--- src/rtl/controle_movimento_pkg.sv ---
// Shared definitions for the square-motion controller and the collision stages.
package controle_movimento_pkg;

    localparam int H_ACTIVE = 640;
    localparam int V_ACTIVE = 480;

    typedef enum logic [1:0] {
        IDLE,
        SAMPLE,
        MOVE,
        SETTLE
    } estado_t;

    typedef enum logic [1:0] {
        DIR_UP,
        DIR_DOWN,
        DIR_LEFT,
        DIR_RIGHT
    } direcao_t;

    // Highest legal top-left coordinate on an axis; 0 when the square is
    // wider than the axis itself.
    function automatic logic [10:0] limite(input logic [10:0] extent, input logic [6:0] tam);
        logic [10:0] t;
        t = {4'd0, tam};
        return (t >= extent) ? 11'd0 : extent - t;
    endfunction

endpackage

--- src/rtl/controle_movimento_divisor_tick.sv ---
// Free-running divider: one-cycle tick every STEP_DIV clocks.
module divisor_tick #(
    parameter int STEP_DIV = 833333
) (
    input  logic clk,
    input  logic reset,
    output logic tick
);
    localparam int W = (STEP_DIV > 1) ? $clog2(STEP_DIV) : 1;
    localparam logic [W-1:0] ULTIMO = W'(STEP_DIV - 1);

    logic [W-1:0] cnt;

    assign tick = (cnt == ULTIMO);

    // Count 0..STEP_DIV-1 and wrap.
    always_ff @(posedge clk) begin
        if (reset)     cnt <= '0;
        else if (tick) cnt <= '0;
        else           cnt <= cnt + 1'b1;
    end

endmodule

--- src/rtl/controle_movimento.sv ---
// Square position controller: one step per accepted movement tick, gated by
// collision flags, clamped to the visible area, then a settle window so the
// collision stages see the new position before the next step.
module controle_movimento
    import controle_movimento_pkg::*;
#(
    parameter int STEP_DIV   = 833333,
    parameter int PASSO      = 2,
    parameter int SETTLE_CYC = 2,
    parameter int X_INI      = 20,
    parameter int Y_INI      = 20,
    parameter int H_ACT      = H_ACTIVE,
    parameter int V_ACT      = V_ACTIVE
) (
    input  logic       VGA_clk,
    input  logic       reset,
    input  logic       key_up,
    input  logic       key_down,
    input  logic       key_left,
    input  logic       key_right,
    input  logic       colisao_min_y,
    input  logic       colisao_max_y,
    input  logic       colisao_min_x,
    input  logic       colisao_max_x,
    input  logic [6:0] tamanho,
    output logic [9:0] xPos,
    output logic [8:0] yPos,
    output logic       movendo,
    output logic       bloqueado
);
    localparam int SW = (SETTLE_CYC > 1) ? $clog2(SETTLE_CYC) : 1;
    localparam logic [SW-1:0] SETTLE_FIM = SW'(SETTLE_CYC - 1);
    localparam logic [10:0]   PASSO11    = 11'(PASSO);
    localparam logic [10:0]   H11        = 11'(H_ACT);
    localparam logic [10:0]   V11        = 11'(V_ACT);

    logic tick;

    divisor_tick #(.STEP_DIV(STEP_DIV)) u_divisor (
        .clk   (VGA_clk),
        .reset (reset),
        .tick  (tick)
    );

    estado_t       estado, estado_n;
    direcao_t      dir, dir_n;
    logic [SW-1:0] settle_cnt, settle_cnt_n;
    logic [9:0]    x_n;
    logic [8:0]    y_n;
    logic          mov_n, blq_n;
    logic          tem_tecla, bloq_dir;
    logic [10:0]   x11, y11, soma, lim;

    assign x11 = {1'b0, xPos};
    assign y11 = {2'b0, yPos};

    // State, position and pulse registers.
    always_ff @(posedge VGA_clk) begin
        if (reset) begin
            estado     <= IDLE;
            dir        <= DIR_UP;
            settle_cnt <= '0;
            xPos       <= 10'(X_INI);
            yPos       <= 9'(Y_INI);
            movendo    <= 1'b0;
            bloqueado  <= 1'b0;
        end else begin
            estado     <= estado_n;
            dir        <= dir_n;
            settle_cnt <= settle_cnt_n;
            xPos       <= x_n;
            yPos       <= y_n;
            movendo    <= mov_n;
            bloqueado  <= blq_n;
        end
    end

    // Next state, direction latch and clamped step arithmetic.
    always_comb begin
        estado_n     = estado;
        dir_n        = dir;
        settle_cnt_n = settle_cnt;
        x_n          = xPos;
        y_n          = yPos;
        mov_n        = 1'b0;
        blq_n        = 1'b0;
        tem_tecla    = 1'b1;
        bloq_dir     = 1'b0;
        soma         = '0;
        lim          = '0;
        case (estado)
            IDLE: if (tick) estado_n = SAMPLE;
            SAMPLE: begin
                if (key_up) begin
                    dir_n = DIR_UP;    bloq_dir = colisao_min_y;
                end else if (key_down) begin
                    dir_n = DIR_DOWN;  bloq_dir = colisao_max_y;
                end else if (key_left) begin
                    dir_n = DIR_LEFT;  bloq_dir = colisao_min_x;
                end else if (key_right) begin
                    dir_n = DIR_RIGHT; bloq_dir = colisao_max_x;
                end else begin
                    tem_tecla = 1'b0;
                end
                if (!tem_tecla) begin
                    estado_n = IDLE;
                end else if (bloq_dir) begin
                    blq_n    = 1'b1;
                    estado_n = IDLE;
                end else begin
                    estado_n = MOVE;
                end
            end
            MOVE: begin
                case (dir)
                    DIR_UP:   y_n = (y11 < PASSO11) ? 9'd0 : 9'(y11 - PASSO11);
                    DIR_LEFT: x_n = (x11 < PASSO11) ? 10'd0 : 10'(x11 - PASSO11);
                    DIR_DOWN: begin
                        soma = y11 + PASSO11;
                        lim  = limite(V11, tamanho);
                        y_n  = 9'((soma < lim) ? soma : lim);
                    end
                    default: begin
                        soma = x11 + PASSO11;
                        lim  = limite(H11, tamanho);
                        x_n  = 10'((soma < lim) ? soma : lim);
                    end
                endcase
                mov_n        = (x_n != xPos) || (y_n != yPos);
                settle_cnt_n = '0;
                estado_n     = SETTLE;
            end
            default: begin
                if (settle_cnt == SETTLE_FIM) estado_n = IDLE;
                else                          settle_cnt_n = settle_cnt + 1'b1;
            end
        endcase
    end

endmodule

--- config.mk ---
export PLATFORM = asap7
export DESIGN_NAME = controle_movimento
export DESIGN_NICKNAME = d
export VERILOG_FILES = /design/src/rtl/controle_movimento_pkg.sv /design/src/rtl/controle_movimento_divisor_tick.sv /design/src/rtl/controle_movimento.sv
export SDC_FILE = /design/constraint.sdc
export NUM_CORES = 1
export LEC_CHECK = 0
export BUFFER_PORTS_ARGS = -buffer_cell BUFx2_ASAP7_75t_R
export CORE_UTILIZATION = 40
export CORNER = WC
export DETAILED_ROUTE_END_ITERATION = 16
export GPL_TIMING_DRIVEN = 0
export SYNTH_ARGS = -nofsm -noshare
export SYNTH_HDL_FRONTEND = slang
export SYNTH_SLANG_ARGS = --single-unit
--- constraint.sdc ---
# times in ps, capacitances in fF
create_clock -name VGA_clk -period 1820 [get_ports VGA_clk]
set_input_delay 0 -clock VGA_clk [delete_from_list [all_inputs] [get_ports VGA_clk]]
set_output_delay 0 -clock VGA_clk [all_outputs]
set_load 0.5 [all_outputs]
==> results of run 1 <==
sequential cells by signal, indices dropped and copies added, names as in the netlist:
register       count
dir                2
u_divisor.cnt     20
bloqueado          1
estado             2
yPos               9
movendo            1
xPos              10
settle_cnt         1
through the flow:
stage | cell area, um2 | util | total power [uW] | setup slack, ps | hold slack (ps)
final | 69.6 | 0.449 | 48.3 | 1044 | 2.70
after global placement | 67.7 | 0.437 | 30.4 | 1055 | 50.1
after CTS | 69.6 | 0.449 | 48.6 | 1048 | 0.496
after global routing | 69.6 | 0.449 | 49.5 | 1019 | 0.536
after floorplan | 62.5 | - | 29.2 | 1103 | 10.2
after detailed placement | 67.7 | 0.437 | 30.4 | 1058 | 50.9
area by class of cell:
type / count / area [um2] / share of cell area
sequential: 46 / 13.4 / 0.193
multi-input combinational: 397 / 43.4 / 0.624
buffer: 42 / 3.53 / 0.0507
clock inverter: 2 / 0.437 / 0.00629
timing repair buffer: 41 / 2.99 / 0.0430
clock buffer: 6 / 0.948 / 0.0136
inverter: 50 / 2.19 / 0.0314
tap: 92 / 2.68 / 0.0386
placed cells by master, fill, tap and decap left out, types with 7 or more instances in the layout:
cell type,count
AOI21x1,9
OA21x2,37
OR4x1,13
OA211x2,20
OR3x1,28
AO221x1,10
AND2x2,21
AOI211x1,9
OAI21x1,7
XNOR2x2,26
AO21x1,31
BUFx2,75
NAND2x1,41
INVx1,50
OR2x2,18
NOR2x1,14
DFFHQNx1,46
AND4x1,14
AND3x1,47
report_power, final:
| part | internal [uW] | switching, uW | total (uW) | leakage [uW] |
|---|---|---|---|---|
| combinational | 2.20 | 2.57 | 5.64 | 0.871 |
| clock | 9.03 | 9.62 | 18.7 | 0.0231 |
| sequential | 23.6 | 0.232 | 23.9 | 0.119 |
| total | 34.8 | 12.4 | 48.3 | 1.01 |
worst register-to-register path: cells and delay by family (launching register included):
kind	cells	stage delay, ps
DFF	1	119
AOI/OAI and AO/OA	4	150
buffers and inverters	2	95
and+or+nand+nor	7	389
worst paths after layout:
kind	start	end	slack, ps	cells past startpoint
worst max-delay path	xPos[4]	movendo	1044	13
worst max register to register	xPos[4]	movendo	1044	13
worst min register to register	u_divisor.cnt[13]	u_divisor.cnt[13]	99	2
worst min-delay path	key_left	bloqueado	3	4
per-layer routing:
layer	up-vias	wire length (um)
M5	0	22
M4	22	155
M7	-	0
M2	2870	656
M6	0	0
M3	334	716
M1	2011	-
logic make-up after synthesis:
group,count (synthesis),share of synthesized area
simple gates,223,0.347
flops,46,0.215
xor+xnor,30,0.0770
fa+ha+maj,2,0.00420
buf+inv,92,0.0914
compound gates,142,0.266
timing repair:
action | 4_1_cts | 5_1_grt
endpoints found under the hold margin | 7 | 0
hold buffers | 7 | 0
setup buffers | 0 | 0
==> flow_metrics.env, run 1 <==
export IMPL_row_count=46
export IMPL_clk_path_buf_depth=2
export IMPL_rsz0062_at_grt="false"
export IMPL_hold_viol=0
export IMPL_dr_first_iter_drc_count=129
export IMPL_leakagePower_uw=1.01
export IMPL_route_vias_total=5237
export IMPL_cts_htree_levels=2
export IMPL_crit_chain="OR5x1, BUFx6f, OR3x2, OR3x1, AO32x1, AO221x2, NAND3x2, BUFx3, AND4x1, OR3x1, AOI211x1, AND5x2, AOI211x1"
export IMPL_grt_max_degree=18
export IMPL_cp_end_kind="flip-flop"
export IMPL_dp_hpwl_mm=1.17
export IMPL_core_um2=155
export IMPL_critical_path_top_delay_family="simple AND/OR/NAND/NOR gates"
export IMPL_grtUsagem4=0.0204
export IMPL_syn_cell_area_um2=62.5
export IMPL_grt_pass1_vias=4630
export IMPL_relSlewSlack=0.602
export IMPL_grt_overflow_total=0
export IMPL_ys_seq_area_frac=0.215
export IMPL_setup_violations_final=0
export IMPL_place_congestion=0.592
export IMPL_fin_crit_sh=0.426
export IMPL_netlist_cell_type_count=43
export IMPL_n_antenna_cell=0
export IMPL_final_nets=600
export IMPL_yosysMostFrequentCell="INVx1"
export IMPL_start_util=0.404
export IMPL_slew_viol_final=0
export IMPL_crit_required_ps=1887
export IMPL_grt_total_usage=0.0897
export IMPL_synth_async_reset_ratio=0
export IMPL_worstMarginPinSlew_ps=127
export IMPL_max_stage_delay_ps=119
export IMPL_vdd_drop_max_mv=0.342
export IMPL_final_antenna_net_count=0
export IMPL_fin_skew_ps=6.68
export IMPL_syn_inst=535
export IMPL_routedWlPerCell_um=2.29
export IMPL_synth_fp_nets=552
export IMPL_pin_count=38
export IMPL_final_layout_size_suffix_gt1_frac=0.397
export IMPL_dieWidth_um=14.5
export IMPL_powerDensity_mw_per_mm2=694
export IMPL_root_buffer="BUFx4"
export IMPL_fmax_mhz=1290
export IMPL_viasPerCell=7.75
export IMPL_synth_top_cell_by_area="DFFHQNx1"
export IMPL_critPathArrivalTime_ps=843
export IMPL_tns_ps=0
export IMPL_drc=0
export IMPL_path_max_fanout=10
export IMPL_synth_area_per_cell_um2=0.117
export IMPL_clk_latency_ps=90
export IMPL_grt_pass1_wl_mm=2.40
export IMPL_clkTransAtPathRegs_ps=49
export IMPL_port_buffers=34
export IMPL_synth_top_flop_cell="DFFHQNx1"
export IMPL_placed_cells=661
export IMPL_wl_mm=1.55
export IMPL_hold_path_class="input pin to flip-flop"
export IMPL_numCtsBuffers=5
export IMPL_cpMaxStageDelayCell="DFFHQNx1"
export IMPL_cts_tree="done"
export IMPL_fp_dieH_um=14.5
export IMPL_grtUsagem2=0.227
export IMPL_status="finished clean"
export IMPL_crit_type="flip-flop to flip-flop"
export IMPL_clkSinkCount=46
export IMPL_fin_crit_ps=776
export IMPL_instances_no_fill=676
export IMPL_ys_ff_latch=46
export IMPL_die_area_um2=210
export IMPL_synth_commonest_cells="INVx1, AND3x1, DFFHQNx1"
export IMPL_grt_busiest_layer="M2"
export IMPL_post_synth_top_area_fraction=0.215
export IMPL_cts_resized_gates=0
export IMPL_synth_area_top_cells="DFFHQNx1, XNOR2x2, AND3x1"
export IMPL_cp_start_kind="flip-flop"
export IMPL_use_m3=0.171
export IMPL_n_fill_cell=794
export IMPL_crit_buf_inv=2
export IMPL_area_growth_pct=11.3
export IMPL_maxCapViolCount=0
export IMPL_yosys_warnings=1
export IMPL_drtPass1Iterations=4
No activity file was read; power rests on OpenSTA's default activity.
==> run 2, diff against run 1 <==
clock period = 750 ps   (was 1820 ps; I/O delays follow)
==> flow_metrics.env, run 2 (synthesized netlist as in run 1, its figures left out) <==
export IMPL_grt_total_usage=0.0909
export IMPL_slew_viol_final=0
export IMPL_final_layout_size_suffix_gt1_frac=0.425
export IMPL_r2r_setup_slack_ps=19
export IMPL_routedWlPerCell_um=2.26
export IMPL_final_common_cell="BUFx2"
export IMPL_n_antenna_cell=0
export IMPL_worstHoldStart="key_left"
export IMPL_grt_overflow_total=0
export IMPL_total_power_uw=116
export IMPL_clk_path_buf_depth=2
export IMPL_fin_crit_ps=731
export IMPL_wl_mm=1.57
export IMPL_place_ws_ps=-11.9
export IMPL_cpMaxStageDelayCell="DFFHQNx1"
export IMPL_fin_skew_ps=6.15
export IMPL_final_nets=621
export IMPL_area_growth_pct=15.0
export IMPL_crit_type="flip-flop to flip-flop"
export IMPL_rsz0062_at_grt="false"
export IMPL_clkSinkCount=46
export IMPL_cpMostUsedCell="BUFx6f"
export IMPL_die_area_um2=210
export IMPL_r2r_cells=13
export IMPL_cp_end_kind="flip-flop"
export IMPL_cp_start_kind="flip-flop"
export IMPL_cts_htree_levels=2
export IMPL_largest_register="u_divisor.cnt"
export IMPL_critPathArrivalTime_ps=798
export IMPL_final_setup_worst_slack_ps=19.0
export IMPL_relSlewSlack=0.594
export IMPL_leakagePower_uw=1.07
export IMPL_r2r_start="xPos[5]"
export IMPL_row_count=46
export IMPL_reg_largest_list="u_divisor.cnt (20), xPos (10), yPos (9)"
export IMPL_drc=0
export IMPL_largest_reg_flops=20
export IMPL_hold_viol=0
export IMPL_place_congestion=0.592
export IMPL_final_antenna_net_count=0
export IMPL_hold_path_class="input pin to flip-flop"
export IMPL_cts_tree="done"
export IMPL_port_buffers=34
export IMPL_hold_depth=4
export IMPL_start_util=0.404
export IMPL_fp_dieH_um=14.5
export IMPL_mostFrequentLayoutCells="BUFx2, INVx1, AND3x1"
export IMPL_crit_chain="BUFx6f, OR5x1, BUFx6f, OR3x2, OR3x1, AO32x1, AO221x2, AND3x4, OR4x1, AND3x1, OA211x2, AND5x2, AOI211x1"
export IMPL_dieWidth_um=14.5
export IMPL_powerDensity_mw_per_mm2=1610
export IMPL_clkTransAtPathRegs_ps=46
export IMPL_maxCapViolCount=0
export IMPL_vdd_drop_max_mv=0.820
export IMPL_m3_length_um=724
export IMPL_worstMarginPinSlew_ps=130
export IMPL_grt_pass1_wl_mm=2.43
export IMPL_viasPerCell=7.53
export IMPL_root_buffer="BUFx4"
export IMPL_numCtsBuffers=5
export IMPL_pin_count=38
export IMPL_fmax_mhz=1370
export IMPL_max_stage_delay_ps=88
export IMPL_dp_hpwl_mm=1.17
export IMPL_route_vias_total=5245
export IMPL_setup_violations_final=0
export IMPL_r2r_end="movendo"
export IMPL_drtPass1Iterations=4
export IMPL_whs_endpoint="bloqueado"
export IMPL_crit_required_ps=817
export IMPL_fin_crit_sh=0.975
export IMPL_wl_m2_um=639
export IMPL_clk_latency_ps=90
export IMPL_dr_first_iter_drc_count=122
export IMPL_status="finished clean"
export IMPL_core_um2=155
export IMPL_grt_pass1_vias=4703
export IMPL_whs_ps=2.95
export IMPL_grt_max_degree=18
export IMPL_path_max_fanout=7
export IMPL_wl_m4_um=183
[run 2: per-layer routing]
| metal | share of wire | up-vias | track usage |
|---|---|---|---|
| M7 | 0 | - | 0 |
| M6 | 0 | 0 | 0 |
| M5 | 0.017 | 0 | 0.0155 |
| M4 | 0.12 | 27 | 0.0196 |
| M3 | 0.46 | 361 | 0.174 |
| M2 | 0.41 | 2805 | 0.230 |
| M1 | - | 2052 | - |
[run 2: final cells by class]
| cell class | count | area [um2] |
|---|---|---|
| buffer | 41 | 3.54 |
| tap | 92 | 2.68 |
| inverter | 50 | 2.19 |
| sequential | 46 | 13.4 |
| clock inverter | 2 | 0.437 |
| clock buffer | 6 | 0.948 |
| multi-input combinational | 397 | 43.9 |
| timing repair buffer | 63 | 4.80 |
| fill | 790 | 83.0 |
[run 2: power breakdown]
part | internal, uW | switching (uW) | total, uW
clock network | 21.9 | 23.4 | 45.3
logic | 5.34 | 6.36 | 12.6
registers | 57.2 | 0.561 | 57.9
[run 2: critical path: cells and delay by family (launching register included)]
family | cells | cell delay (ps)
and+or+nand+nor | 7 | 362
DFF | 1 | 88
buffers and inverters | 2 | 67
AOI/OAI and AO/OA | 4 | 191
[run 2: how the worst max path moves through the flow]
stage            start      end  slack (ps)  cells after the start
2_1_floorplan  xPos[5]  movendo          33                     14
3_3_place_gp   xPos[1]  movendo         -15                     13
3_5_place_dp   xPos[1]  movendo         -12                     13
4_1_cts        xPos[5]  movendo           4                     15
5_1_grt        xPos[5]  movendo         0.3                     13
6_report       xPos[5]  movendo          19                     13
[run 2: timing repair]
| item | CTS | global route |
|---|---|---|
| gates resized for setup | 4 | 7 |
| gates cloned | 0 | 0 |
| pin swaps | 4 | 7 |
| setup endpoints to repair | 1 | 1 |
| setup buffers | 11 | 12 |
| hold endpoints to repair | 7 | 0 |
| hold buffers | 7 | 0 |
[run 2: metrics by stage]
step	setup TNS (ps)	cells	area, um2	util
global placement	-15.3	661	67.7	0.437
CTS	0	687	70.7	0.456
global route	0	697	71.9	0.464
detailed placement	-11.9	661	67.7	0.437
finish	0	697	71.9	0.464
floorplan	0	535	62.5	-
==> run 3, diff against run 2 <==
REMOVE_ABC_BUFFERS = 1   (was unset)
SKIP_LAST_GASP = 1   (was unset)
==> flow_metrics.env, run 3 (synthesized netlist as in run 1, its figures left out) <==
export IMPL_status="finished clean"
export IMPL_reg_largest_list="u_divisor.cnt (20), xPos (10), yPos (9)"
export IMPL_clk_path_buf_depth=2
export IMPL_dieWidth_um=14.5
export IMPL_grt_pass1_vias=4555
export IMPL_wl_mm=1.56
export IMPL_p_comb_frac=0.117
export IMPL_final_layout_size_suffix_gt1_frac=0.422
export IMPL_hold_depth=4
export IMPL_powerDensity_mw_per_mm2=1500
export IMPL_setup_violations_final=0
export IMPL_clkSinkCount=46
export IMPL_vdd_drop_max_mv=0.818
export IMPL_largest_reg_flops=20
export IMPL_whs_endpoint="bloqueado"
export IMPL_drtPass1Iterations=4
export IMPL_hold_viol=0
export IMPL_grt_pass1_wl_mm=2.35
export IMPL_wl_m4_um=165
export IMPL_swShare=0.282
export IMPL_fmax_mhz=1360
export IMPL_dr_first_iter_drc_count=158
export IMPL_critPathArrivalTime_ps=805
export IMPL_area_growth_pct=12.4
export IMPL_cp_start_kind="flip-flop"
export IMPL_mostFrequentLayoutCells="BUFx2, INVx1, AND3x1"
export IMPL_clk_latency_ps=91
export IMPL_max_stage_delay_ps=105
export IMPL_critical_path_top_delay_family="simple AND/OR/NAND/NOR gates"
export IMPL_pin_count=38
export IMPL_power_frac_clock=0.334
export IMPL_numCtsBuffers=5
export IMPL_whs_ps=3.47
export IMPL_cts_htree_levels=2
export IMPL_total_power_uw=105
export IMPL_maxCapViolCount=0
export IMPL_grt_total_usage=0.0870
export IMPL_port_buffers=37
export IMPL_place_congestion=0.570
export IMPL_r2r_end="movendo"
export IMPL_die_area_um2=210
export IMPL_path_max_fanout=6
export IMPL_m3_length_um=763
export IMPL_instances_no_fill=682
export IMPL_clkTransAtPathRegs_ps=47
export IMPL_placed_area_um2=64.4
export IMPL_grt_overflow_total=0
export IMPL_core_um2=155
export IMPL_root_buffer="BUFx4"
export IMPL_intPower_uw=74.6
export IMPL_final_util=0.453
export IMPL_final_nets=606
export IMPL_worstMarginPinSlew_ps=239
export IMPL_crit_required_ps=818
export IMPL_hold_path_class="input pin to flip-flop"
export IMPL_grt_max_degree=22
export IMPL_wl_m2_um=613
export IMPL_row_count=46
export IMPL_r2r_setup_slack_ps=14
export IMPL_relSlewSlack=0.254
export IMPL_fin_crit_ps=736
export IMPL_dp_hpwl_mm=1.06
export IMPL_finalInstanceArea_um2=70.2
export IMPL_leakagePower_uw=1.03
export IMPL_p_sw_uw=29.8
export IMPL_fin_crit_sh=0.982
export IMPL_drc=0
export IMPL_routedWlPerCell_um=2.29
export IMPL_placed_cells=622
export IMPL_route_vias_total=5270
export IMPL_r2r_cells=12
export IMPL_worstHoldStart="key_left"
export IMPL_cts_tree="done"
export IMPL_cp_end_kind="flip-flop"
export IMPL_cpMaxStageDelayCell="DFFHQNx2"
export IMPL_final_antenna_net_count=0
export IMPL_fin_skew_ps=8.03
export IMPL_n_antenna_cell=0
export IMPL_final_common_cell="BUFx2"
export IMPL_crit_buf_inv=2
export IMPL_fp_dieH_um=14.5
export IMPL_slew_viol_final=0
export IMPL_viasPerCell=7.73
export IMPL_crit_chain="OR5x2, BUFx6f, OR3x1, AO21x1, AO32x1, AO221x2, AND3x4, BUFx3, AND4x1, OR5x1, AND5x2, AOI211x1"
export IMPL_start_util=0.404
export IMPL_seqPwrFrac=0.550
export IMPL_largest_register="u_divisor.cnt"
export IMPL_crit_type="flip-flop to flip-flop"
export IMPL_r2r_start="xPos[5]"
[run 3: changes by cell type in the layout (fill, tap and decap cells not counted), sizes merged]
| cell | delta |
|---|---|
| BUF | -18 |
| AND3 | +1 |
| NAND3 | +1 |
| INV | +1 |
[run 3: worst max path at each step]
stage                       start      end  slack, ps  cells after the start
after floorplan           xPos[5]  movendo        -22                     11
after global placement    xPos[5]  movendo        -90                     11
after detailed placement  xPos[5]  movendo        -92                     11
after CTS                 xPos[3]  movendo        0.4                     12
after global routing      xPos[5]  movendo       -0.6                     12
final                     xPos[5]  movendo         14                     12
[run 3: worst min-delay path, stage by stage]
cell and delay [ps]:
BUFx2 27, AO21x1 31, OA21x2 36, AND3x1 24
[run 3: cell type report]
| cell class | instances | area (um2) |
|---|---|---|
| tap | 92 | 2.68 |
| clock buffer | 5 | 0.510 |
| multi-input combinational | 399 | 44.0 |
| timing repair buffer | 87 | 6.79 |
| clock inverter | 3 | 0.569 |
| sequential | 46 | 13.5 |
| fill | 773 | 84.7 |
| inverter | 50 | 2.19 |
[run 3: stage by stage]
step,worst slack (ps),setup TNS [ps]
detailed placement,-92.2,-150
CTS,0.362,0
global placement,-89.9,-132
finish,13.8,0
global route,-0.550,-0.550
floorplan,-21.8,-21.8
[run 3: per-layer routing]
layer,up-vias,track usage,part of all wire
M7,-,0,0
M4,26,0.0191,0.11
M1,2027,-,-
M3,348,0.173,0.49
M2,2867,0.214,0.39
M5,2,0.0138,0.013
M6,0,0,0
[run 3: power by group through the flow]
stage	clock, uW	combinational (uW)	sequential [uW]
CTS	35.7	12.2	57.9
global route	37.9	12.8	58.0
floorplan	0	7.71	60.4
finish	35.1	12.3	57.9
global placement	0	11.5	60.4
detailed placement	0	11.5	60.4
[run 3: what timing repair did]
action	CTS	global route
hold buffers	8	0
hold endpoints to repair	14	0
pin swaps	4	15
resized for setup	10	9
cloned	0	2
setup buffers	17	25
endpoints found under the setup margin	6	1
